===== config.mk =====
export PLATFORM = asap7
export DESIGN_NAME = if_id_buffer
export DESIGN_NICKNAME = d
export VERILOG_FILES = /design/src/rtl/if_id_buffer.sv
export SDC_FILE = /design/constraint.sdc
export NUM_CORES = 1
export LEC_CHECK = 0
export BUFFER_PORTS_ARGS = -buffer_cell BUFx2_ASAP7_75t_R
export CAP_MARGIN = 20
export CORE_MARGIN = 1.2
export CORE_UTILIZATION = 60
export CORNER = BC
export DETAILED_ROUTE_END_ITERATION = 10
export HOLD_SLACK_MARGIN = 5.0
export MAX_ROUTING_LAYER = M5
export PLACE_DENSITY = 0.87
export SLEW_MARGIN = 5
export SYNTH_ARGS = -nofsm -noshare
export SYNTH_HDL_FRONTEND = slang
export SYNTH_SLANG_ARGS = --single-unit
export TNS_END_PERCENT = 5

===== constraint.sdc =====
# times in ps, capacitances in fF
create_clock -name clk -period 527 [get_ports clk]
set_input_delay 26.35 -clock clk [delete_from_list [all_inputs] [get_ports clk]]
set_output_delay 26.35 -clock clk [all_outputs]
set_load 5 [all_outputs]

===== src/rtl/if_id_buffer.sv =====
`default_nettype none
// ============================================================================
//  Module      : if_id_buffer
//  Description : Two-entry fetch-to-decode skid queue with flush, HALT freeze
//                and dropped-push diagnostic.
//  Revision    : 1.0 - initial release
// ============================================================================
module if_id_buffer #(
    parameter int          DEPTH      = 2,
    parameter logic [15:0] NOP_INSTR  = 16'h0800,
    parameter logic [15:0] HALT_INSTR = 16'h0000
) (
    input  logic        clk,
    input  logic        rst,
    input  logic [15:0] instrF,
    input  logic [15:0] incPCF,
    input  logic        validF,
    output logic        readyF,
    input  logic        stallD,
    input  logic        flush,
    output logic [15:0] instrD,
    output logic [15:0] incPCD,
    output logic        validD,
    output logic        haltHeld,
    output logic        err
);

    localparam int c_ENTRIES = DEPTH;

    logic [15:0] r_instr [c_ENTRIES];
    logic [15:0] r_incPC [c_ENTRIES];
    logic        r_rdPtr;
    logic        r_wrPtr;
    logic [1:0]  r_count;
    logic        r_haltHeld;

    logic        w_full;
    logic        w_empty;
    logic        w_push;
    logic        w_pop;

    assign w_full   = (r_count == 2'd2);
    assign w_empty  = (r_count == 2'd0);

    // No bypass from full: a same-cycle pop never frees a slot for intake.
    assign readyF   = ~w_full & ~r_haltHeld & ~flush;
    assign w_push   = validF & readyF;
    assign validD   = ~w_empty;
    assign w_pop    = validD & ~stallD & ~flush;
    assign err      = validF & ~readyF & ~flush & ~r_haltHeld & w_full;
    assign haltHeld = r_haltHeld;

    assign instrD   = w_empty ? NOP_INSTR : r_instr[r_rdPtr];
    assign incPCD   = w_empty ? 16'h0000  : r_incPC[r_rdPtr];

    always_ff @(posedge clk or negedge rst) begin
        if (!rst) begin
            r_rdPtr    <= 1'b0;
            r_wrPtr    <= 1'b0;
            r_count    <= 2'd0;
            r_haltHeld <= 1'b0;
        end else if (flush) begin
            r_rdPtr    <= 1'b0;
            r_wrPtr    <= 1'b0;
            r_count    <= 2'd0;
            r_haltHeld <= 1'b0;
        end else begin
            if (w_push) begin
                r_wrPtr <= ~r_wrPtr;
            end
            if (w_pop) begin
                r_rdPtr <= ~r_rdPtr;
            end
            case ({w_push, w_pop})
                2'b10:   r_count <= r_count + 2'd1;
                2'b01:   r_count <= r_count - 2'd1;
                default: r_count <= r_count;
            endcase
            if (w_push && (instrF == HALT_INSTR)) begin
                r_haltHeld <= 1'b1;
            end
        end
    end

    // Payload storage carries no reset; validity is tracked by r_count alone.
    always_ff @(posedge clk) begin
        if (w_push) begin
            r_instr[r_wrPtr] <= instrF;
            r_incPC[r_wrPtr] <= incPCF;
        end
    end

endmodule
`default_nettype wire


==> results.tsv, run 1 <==
metric	value	unit
worstHoldStart	stallD	
cap_violations	0	
fmax	3.140	GHz
n_fill_cell	381	
r2r-start	r_wrPtr$_DFFE_PN0P_	
drc	0	
placed_area	52.60	um^2
m3_usage	18.36	%
clk_root_buffer_cell	BUFx2	
rows	32	
m4_length	111	um
die_y	11.30	um
use_m4	2.601	%
drt_iter0_drc	87	
finalCritPeriodShare	60.43	%
powerDensity	10030	mW/mm^2
final_area	56.95	um^2
busiest_layer	M2	
io_pins	73	
drt-total-wl	952	um
grt_first_pass_wirelength	1560	um
power.total	571.5	uW
route.vias.total	3723	
hold_violations	0	
worst_path_largest_cell_delay	118	ps
final_common_cell	BUFx2	
cts_tree	done	
syn_area	47.56	um^2
drtPass1Iterations	4	
grt_usage	12.25	%
crit_type	flip-flop to primary output	
yosysSeqAreaShare	43.23	%
clk_latency	44	ps
cts_buffer_depth	2	
ys_warn_count	1	
slew_viol_final	0	
avgSynthCellArea	0.1213	um^2
cp_num_buf_inv	2	
status	finished, final reports clean	
slew_headroom	35.68	%
gr-total-overflow	0	
layout.cells.non_filler	558	
syn_inst	392	
synth.distinct_cells	26	
wl_per_cell	1.706	um
dp.cells	504	
hp-class	input pin to flip-flop	
gp_congestion	0.5761	
diodes	0	
rsz0062_at_grt	no	
synth_seq_cells	69	
cp_slowest_cell	DFFASRHQNx1	
path_max_fanout	34	
layout_common_cells	BUFx2, INVx1, DFFHQNx1	
period_minus_slack	318.5	ps
post-cts-setup-buffers	0	
die_x	11.30	um
area.growth.synth_to_final	19.74	%
p_leak	32.95	nW
die-area	127.8	um^2
initial_utilization	62.16	%
cts_hold_buf	38	
cts_made_buffers	9	
htreeDepth	3	
cp_cell_sequence	BUFx6f > NAND2x1 > OA21x2 > AO21x1 > BUFx2	
cp-start-kind	flip-flop	
routed-wl-m3	438	um
crit_path_end_kind	primary output	
ys_async_sr_fraction	7.246	%
final_antenna_net_count	0	
clkTransAtPathRegs	26	ps
synthFlopType	DFFHQNx1	
crit_family	flip-flops	
setup_viol	0	
final_core_util	74.43	%
drive_above_1_share	40.49	%
port_buffers	72	
hpwl	627.7	um
cts-resized-gates	0	
clock_sinks	69	
grt_max_degree	37	
grtUsagem2	20.99	%
required	501	ps
fin_skew	2.875	ps
first_global_vias	3588	
worstMarginPinSlew	205.8	ps
m2_length	351	um
core-area	76.52	um^2
drt-vias-per-instance	6.672	
critPathLaunch	r_rdPtr$_DFFE_PN0P_	
finalNetCount	526	
vdd_drop_max	2.378	mV
fin_tns_setup	0	ps
worstPathArrival	292	ps
==> Yosys cell counts, types with 2 or more instances <==
master | count | area [um^2]
INVx1 | 68 | 2.974
OA211x2 | 32 | 3.732
BUFx2 | 24 | 1.750
OA21x2 | 34 | 3.470
BUFx3 | 3 | 0.2624
AOI21x1 | 2 | 0.2333
NAND2x1 | 34 | 2.974
AO21x1 | 35 | 3.062
DFFASRHQNx1 | 5 | 1.895
BUFx6f | 3 | 0.4374
AND3x1 | 37 | 3.237
OR3x1 | 33 | 2.887
DFFHQNx1 | 64 | 18.66
OR4x1 | 6 | 0.6124
==> cell families after synthesis <==
group           after synthesis  synth area share (%)
compound gates              106                 23.18
buf+inv                     100                 11.77
flops                        69                 43.23
other cells                   1               0.09197
simple gates                116                 21.74
==> tightest hold or removal path, stage by stage <==
cell    delay (ps)
BUFx2           13
AO21x1          15
AND4x1          11
==> registers in the layout (all words and copies together), names as in the netlist <==
name      flops
haltHeld      1
r_instr      32
r_wrPtr       1
r_incPC      32
r_rdPtr       1
r_count       2
==> per-stage QoR <==
stage,hold WS (ps),setup WS [ps]
after global placement,26.86,252.4
final,6.575,208.5
after global routing,5.124,201.1
after floorplan,9.447,343.3
after CTS,6.017,213.2
after detailed placement,27.44,248.4
==> area by class of cell <==
class	instances	area [um^2]	share of cell area (%)
clock inverters	2	0.1458	0.2560
clock buffers	14	1.429	2.509
well taps	64	1.866	3.277
repair buffers	113	8.340	14.64
inverters	69	3.033	5.325
multi-input cells	222	21.36	37.51
flip-flops and latches	69	20.56	36.10
tie cells	5	0.2187	0.3840
==> metal layers <==
metal  up-vias  share of wire [%]
M1        1494                  -
M2        1919                 37
M3         258                 46
M4          52                 12
M5           0                5.3
M6           0                  0
M7           -                  0
==> where the power goes <==
part | internal, mW | switching (mW)
Sequential | 0.267 | 0.0244
Combinational | 0.0774 | 0.0703
Clock | 0.0617 | 0.0705
==> final timing paths <==
kind / end / slack, ps / cells after the start
setup / recovery: instrD[11] / 209 / 5
hold / removal: r_count[1]$_DFFE_PN0P_ / 7 / 3
setup reg to reg: r_incPC[1][14]$_DFFE_PP_ / 250 / 2
hold reg to reg: r_incPC[1][12]$_DFFE_PP_ / 47 / 2
max in group asynchronous: r_wrPtr$_DFFE_PN0P_ / 493 / 5
min in group asynchronous: r_rdPtr$_DFFE_PN0P_ / 19 / 5
Note: power is estimated with default switching activity, not from simulation.
==> run 2: changes to the inputs <==
--- a/config.mk
+++ b/config.mk
@@ -5,15 +5,16 @@
 export SDC_FILE = /design/constraint.sdc
 export NUM_CORES = 1
 export LEC_CHECK = 0
+export ABC_AREA = 1
 export BUFFER_PORTS_ARGS = -buffer_cell BUFx2_ASAP7_75t_R
 export CAP_MARGIN = 20
 export CORE_MARGIN = 1.2
-export CORE_UTILIZATION = 60
+export CORE_UTILIZATION = 56
 export CORNER = BC
 export DETAILED_ROUTE_END_ITERATION = 10
 export HOLD_SLACK_MARGIN = 5.0
 export MAX_ROUTING_LAYER = M5
-export PLACE_DENSITY = 0.87
+export PLACE_DENSITY = 0.82
 export SLEW_MARGIN = 5
 export SYNTH_ARGS = -nofsm -noshare
 export SYNTH_HDL_FRONTEND = slang
==> constraint.sdc (replaced) <==
# times in ps, capacitances in fF
create_clock -name clk -period 310 [get_ports clk]
set_input_delay 15.5 -clock clk [delete_from_list [all_inputs] [get_ports clk]]
set_output_delay 15.5 -clock clk [all_outputs]
set_load 5 [all_outputs]
==> results.tsv, run 2 <==
metric	value	unit	change
vdd_drop_max	8.067	mV	+240%
period_minus_slack	257.2	ps	
cts_buffer_depth	2		unchanged
layout_common_cells	BUFx2, NAND2x1, DFFHQNx1		
slew_viol_final	0		unchanged
path_max_fanout	19		-44%
crit_path_end_kind	primary output		
synth_top_area_share	39.76	%	+0.52 points
slew_headroom	67.35	%	+32 points
status	finished, final reports clean		
synth_common_cells	NAND2x1, DFFHQNx1, INVx1		
port_buffers	72		unchanged
route.vias.total	3725		+0.054%
drt_iter0_drc	94		+8.0%
p_leak	35.68	nW	+8.3%
worstPathArrival	242	ps	-50 ps
final_common_cell	BUFx2		
htreeDepth	3		unchanged
die_x	11.55	um	+2.2%
grt_first_pass_wirelength	1632	um	+4.6%
ys_warn_count	1		unchanged
syn_area	46.93	um^2	-1.3%
post-cts-setup-buffers	0		unchanged
drt-vias-per-instance	6.357		-4.7%
largestRegisters	r_incPC x32, r_instr x32, r_count x2		
hpwl	632.9	um	+0.83%
diodes	0		unchanged
synthFlopType	DFFHQNx1		
area.growth.synth_to_final	30.13	%	
cts-resized-gates	0		unchanged
avgSynthCellArea	0.1282	um^2	+5.7%
drt-total-wl	995	um	+4.5%
gr-total-overflow	0		unchanged
first_global_vias	3588		unchanged
initial_utilization	58.06	%	-4.1 points
cts_made_buffers	9		unchanged
cap_violations	0		unchanged
cts_hold_buf	71		+87%
hold_violations	0		unchanged
cts_tree	done		
core-area	80.83	um^2	+5.6%
clock_sinks	69		unchanged
final_antenna_net_count	0		unchanged
placed_area	53.03	um^2	+0.80%
drtPass1Iterations	4		unchanged
hp-class	input pin to flip-flop		
syn_inst	366		-6.6%
synth_seq_cells	69		unchanged
fin_skew	3.481	ps	+0.6052 ps
holdWs	7.099	ps	+0.5243 ps
final_area	61.08	um^2	+7.2%
grt_usage	12.00	%	-0.25 points
required	295	ps	-206 ps
clkTransAtPathRegs	26	ps	about the same
synthMostInstantiatedCell	NAND2x1		
finalCritPeriodShare	82.95	%	
final_core_util	75.56	%	+1.1 points
gp_congestion	0.5424		-5.8%
finalNetCount	553		+5.1%
setup_viol	0		unchanged
io_pins	73		unchanged
n_fill_cell	392		+2.9%
clk_latency	46	ps	+2 ps
clk_root_buffer_cell	BUFx2		
die-area	133.5	um^2	+4.5%
synth_top_area_cell	DFFHQNx1		
rows	33		+3.1%
power.total	1.869	mW	+230%
worstMarginPinSlew	104.5	ps	-101.3 ps
fin_tns_setup	0	ps	unchanged
fmax	3.889	GHz	
cp-start-kind	flip-flop		
rsz0062_at_grt	no		
synth.distinct_cells	26		unchanged
drive_above_1_share	48.08	%	+7.6 points
ys_async_sr_fraction	7.246	%	unchanged
synthTopCellsByArea	DFFHQNx1, NAND2x1, OA211x2		
wl_per_cell	1.698	um	-0.48%
grt_max_degree	43		+16%
powerDensity	30600	mW/mm^2	+200%
die_y	11.55	um	+2.2%
drc	0		unchanged
yosysSeqAreaShare	43.80	%	+0.58 points
crit_type	flip-flop to primary output		
run 2: cell types whose count changed after synthesis, moves of 3 or more:
cell     change
NAND2x1     +36
BUFx6f       -3
INVx1       -29
OAI21x1      +4
NOR2x1       +4
OR3x1       -33
AND3x1       -4
run 2: final timing paths:
check / from / end / slack (ps) / cells after the start
setup / recovery: r_count[1]$_DFFE_PN0P_ / instrD[2] / 53 / 4
hold / removal: incPCF[14] / r_incPC[0][14]$_DFFE_PP_ / 7 / 4
setup reg to reg: r_count[0]$_DFFE_PN0P_ / r_instr[1][11]$_DFFE_PP_ / 57 / 7
hold reg to reg: r_instr[1][0]$_DFFE_PP_ / r_instr[1][0]$_DFFE_PP_ / 45 / 2
max in group asynchronous: rst / r_rdPtr$_DFFE_PN0P_ / 277 / 6
min in group asynchronous: rst / r_count[0]$_DFFE_PN0P_ / 17 / 6
run 2: cells by family after synthesis:
| kind of cell | Yosys count | synth area share (%) |
|---|---|---|
| DFF | 69 | 43.80 |
| other | 1 | 0.09320 |
| AOI/OAI and AO/OA | 105 | 23.05 |
| xor gates and xnor gates | 2 | 0.6834 |
| and+or+nand+nor | 123 | 24.48 |
| buffers and inverters | 66 | 7.891 |
run 2: cell type report:
cell class	instances	area (um^2)	area share [%]
Multi-Input combinational cell	230	22.63	37.05
Sequential cell	69	20.56	33.66
Timing Repair Buffer	160	11.77	19.26
Clock buffer	15	2.143	3.509
Tap cell	66	1.925	3.151
Inverter	41	1.837	3.008
Tie cell	5	0.2187	0.3581
run 2: critical path, stage by stage (launching register included):
cell and delay (ps):
DFFASRHQNx1 63, NAND2x1 48, BUFx3 35, OA211x2 24, BUFx2 20
run 2: metal layers:
layer / global-route usage, % / wire length [um] / part of all wire (%)
M6: - / 0 / 0
M2: 20.67 / 375 / 38
M3: 18.23 / 468 / 47
M5: 3.236 / 48 / 4.8
M7: - / 0 / 0
M4: 2.840 / 102 / 10
run 2: through the flow:
step / setup slack [ps] / cells
final: 52.85 / 586
after global routing: 42.47 / 586
after CTS: 51.45 / 576
after detailed placement: 61.51 / 490
after global placement: 67.65 / 490
after floorplan: 118.5 / 370
run 2: power breakdown:
| group | total (mW) | switching (mW) | internal (mW) |
|---|---|---|---|
| clock network | 0.296 | 0.120 | 0.176 |
| registers | 0.692 | 0.0892 | 0.603 |
| logic | 0.881 | 0.469 | 0.412 |
==> run 3: changes to the inputs <==
--- a/config.mk
+++ b/config.mk
@@ -9,12 +9,12 @@
 export BUFFER_PORTS_ARGS = -buffer_cell BUFx2_ASAP7_75t_R
 export CAP_MARGIN = 20
 export CORE_MARGIN = 1.2
-export CORE_UTILIZATION = 56
+export CORE_UTILIZATION = 50
 export CORNER = BC
 export DETAILED_ROUTE_END_ITERATION = 10
 export HOLD_SLACK_MARGIN = 5.0
 export MAX_ROUTING_LAYER = M5
-export PLACE_DENSITY = 0.82
+export PLACE_DENSITY = 0.77
 export SLEW_MARGIN = 5
 export SYNTH_ARGS = -nofsm -noshare
 export SYNTH_HDL_FRONTEND = slang
==> constraint.sdc (replaced) <==
# times in ps, capacitances in fF
create_clock -name clk -period 230 [get_ports clk]
set_input_delay 11.5 -clock clk [delete_from_list [all_inputs] [get_ports clk]]
set_output_delay 11.5 -clock clk [all_outputs]
set_load 5 [all_outputs]
==> results.tsv, run 3 (synthesis results as in run 2) <==
metric	value	unit	change
port_buffers	72		unchanged
holdWs	7.363	ps	+0.2633 ps
worstPathArrival	208	ps	-34 ps
slew_headroom	80.80	%	+13 points
core-area	90.83	um^2	+12%
cts-resized-gates	0		unchanged
io_pins	73		unchanged
clk_root_buffer_cell	BUFx2		
top_layer_used	M5		
drt-vias-per-instance	6.332		-0.38%
first_global_vias	3724		+3.8%
drc	0		unchanged
layout_common_cells	BUFx2, NAND2x1, DFFHQNx1		
fmax	4.565	GHz	
drive_above_1_share	50.64	%	+2.6 points
cts_hold_buf	100		+41%
initial_utilization	51.67	%	-6.4 points
crit_family	flip-flops		
fin_skew	3.328	ps	-0.1528 ps
grt_usage	11.23	%	-0.77 points
slew_viol_final	0		unchanged
clock_sinks	69		unchanged
die_y	12.09	um	+4.6%
cts_tree	done		
rsz0062_at_grt	no		
largestRegisters	r_incPC x32, r_instr x32, r_count x2		
hpwl	637.5	um	+0.73%
grt_max_degree	47		+9.3%
routed-wl-m3	495	um	+5.8%
rows	35		+6.1%
final_antenna_net_count	0		unchanged
clkTransAtPathRegs	23	ps	-2 ps
hold_violations	0		unchanged
grt_first_pass_wirelength	1681	um	+3.0%
diodes	0		unchanged
route.vias.total	3907		+4.9%
m4_length	85	um	-17%
wl_per_cell	1.665	um	-2.0%
die_x	12.09	um	+4.6%
cp_cell_sequence	NAND2x1 > BUFx3 > OA211x2 > BUFx2		
dp.cells	499		+1.8%
htreeDepth	3		unchanged
cp-start-kind	flip-flop		
path_max_fanout	19		unchanged
clk_latency	45	ps	about the same
setup_viol	0		unchanged
m2_length	402	um	+7.2%
drt-total-wl	1027	um	+3.2%
drt_iter0_drc	91		-3.2%
fin_tns_setup	0	ps	unchanged
p_leak	37.39	nW	+4.8%
final_common_cell	BUFx2		
gr-total-overflow	0		unchanged
finalNetCount	580		+4.9%
status	finished, final reports clean		
powerDensity	40750	mW/mm^2	+33%
drtPass1Iterations	4		unchanged
worstMarginPinSlew	61.44	ps	-43.05 ps
worst_path_largest_cell_delay	64	ps	about the same
cts_buffer_depth	2		unchanged
cts_made_buffers	9		unchanged
vdd_drop_max	11.73	mV	+45%
cap_violations	0		unchanged
hp-class	input pin to flip-flop		
gp_congestion	0.5740		+5.8%
layout.cells.non_filler	617		+5.3%
crit_type	flip-flop to primary output		
period_minus_slack	219.1	ps	
post-cts-setup-buffers	0		unchanged
cp_slowest_cell	DFFASRHQNx1		
crit_path_end_kind	primary output		
finalCritPeriodShare	95.24	%	
power.total	2.573	mW	+38%
cp_num_buf_inv	2		unchanged
required	219	ps	-76 ps
area.growth.synth_to_final	34.54	%	
die-area	146.1	um^2	+9.5%
## run 3: layout make-up
class | count | area [um^2]
inverter | 41 | 1.837
clock buffer | 14 | 1.866
multi-input combinational | 230 | 22.63
tie | 5 | 0.2187
tap | 70 | 2.041
timing repair buffer | 187 | 13.92
clock inverter | 1 | 0.07290
fill | 460 | 27.69
sequential | 69 | 20.56
## run 3: worst paths after layout
path	to	depth (start not counted)	slack (ps)	start
setup reg to reg	r_instr[0][4]$_DFFE_PP_	8	19	r_count[0]$_DFFE_PN0P_
max in group asynchronous	r_count[1]$_DFFE_PN0P_	6	201	rst
min in group asynchronous	haltHeld$_DFFE_PN0P_	6	14	rst
hold / removal	r_count[0]$_DFFE_PN0P_	5	7	flush
hold reg to reg	r_instr[1][7]$_DFFE_PP_	2	45	r_instr[1][7]$_DFFE_PP_
setup / recovery	instrD[12]	4	11	r_count[1]$_DFFE_PN0P_
## run 3: metal layers
metal | GRT usage, % | up-vias
M2 | 19.56 | 2074
M6 | - | 0
M1 | - | 1567
M4 | 1.990 | 51
M3 | 17.22 | 215
M5 | 3.271 | 0
M7 | - | -
## run 3: power by group
part	internal, mW	switching (mW)
sequential	0.813	0.120
combinational	0.620	0.653
clock	0.205	0.163
## run 3: tightest hold or removal path, delay by kind of cell
kind | cells | cell delay [ps]
buffers and inverters | 2 | 25
AND/OR/NAND/NOR | 3 | 30
## run 3: per-stage QoR
| stage | util (%) | setup slack (ps) | area [um^2] |
|---|---|---|---|
| after floorplan | - | 38.47 | 47.11 |
| after global placement | 59.12 | 31.03 | 53.70 |
| after detailed placement | 59.12 | 28.08 | 53.70 |
| after CTS | 69.28 | 11.75 | 62.93 |
| after global routing | 69.52 | 2.279 | 63.15 |
| final | 69.52 | 10.94 | 63.15 |
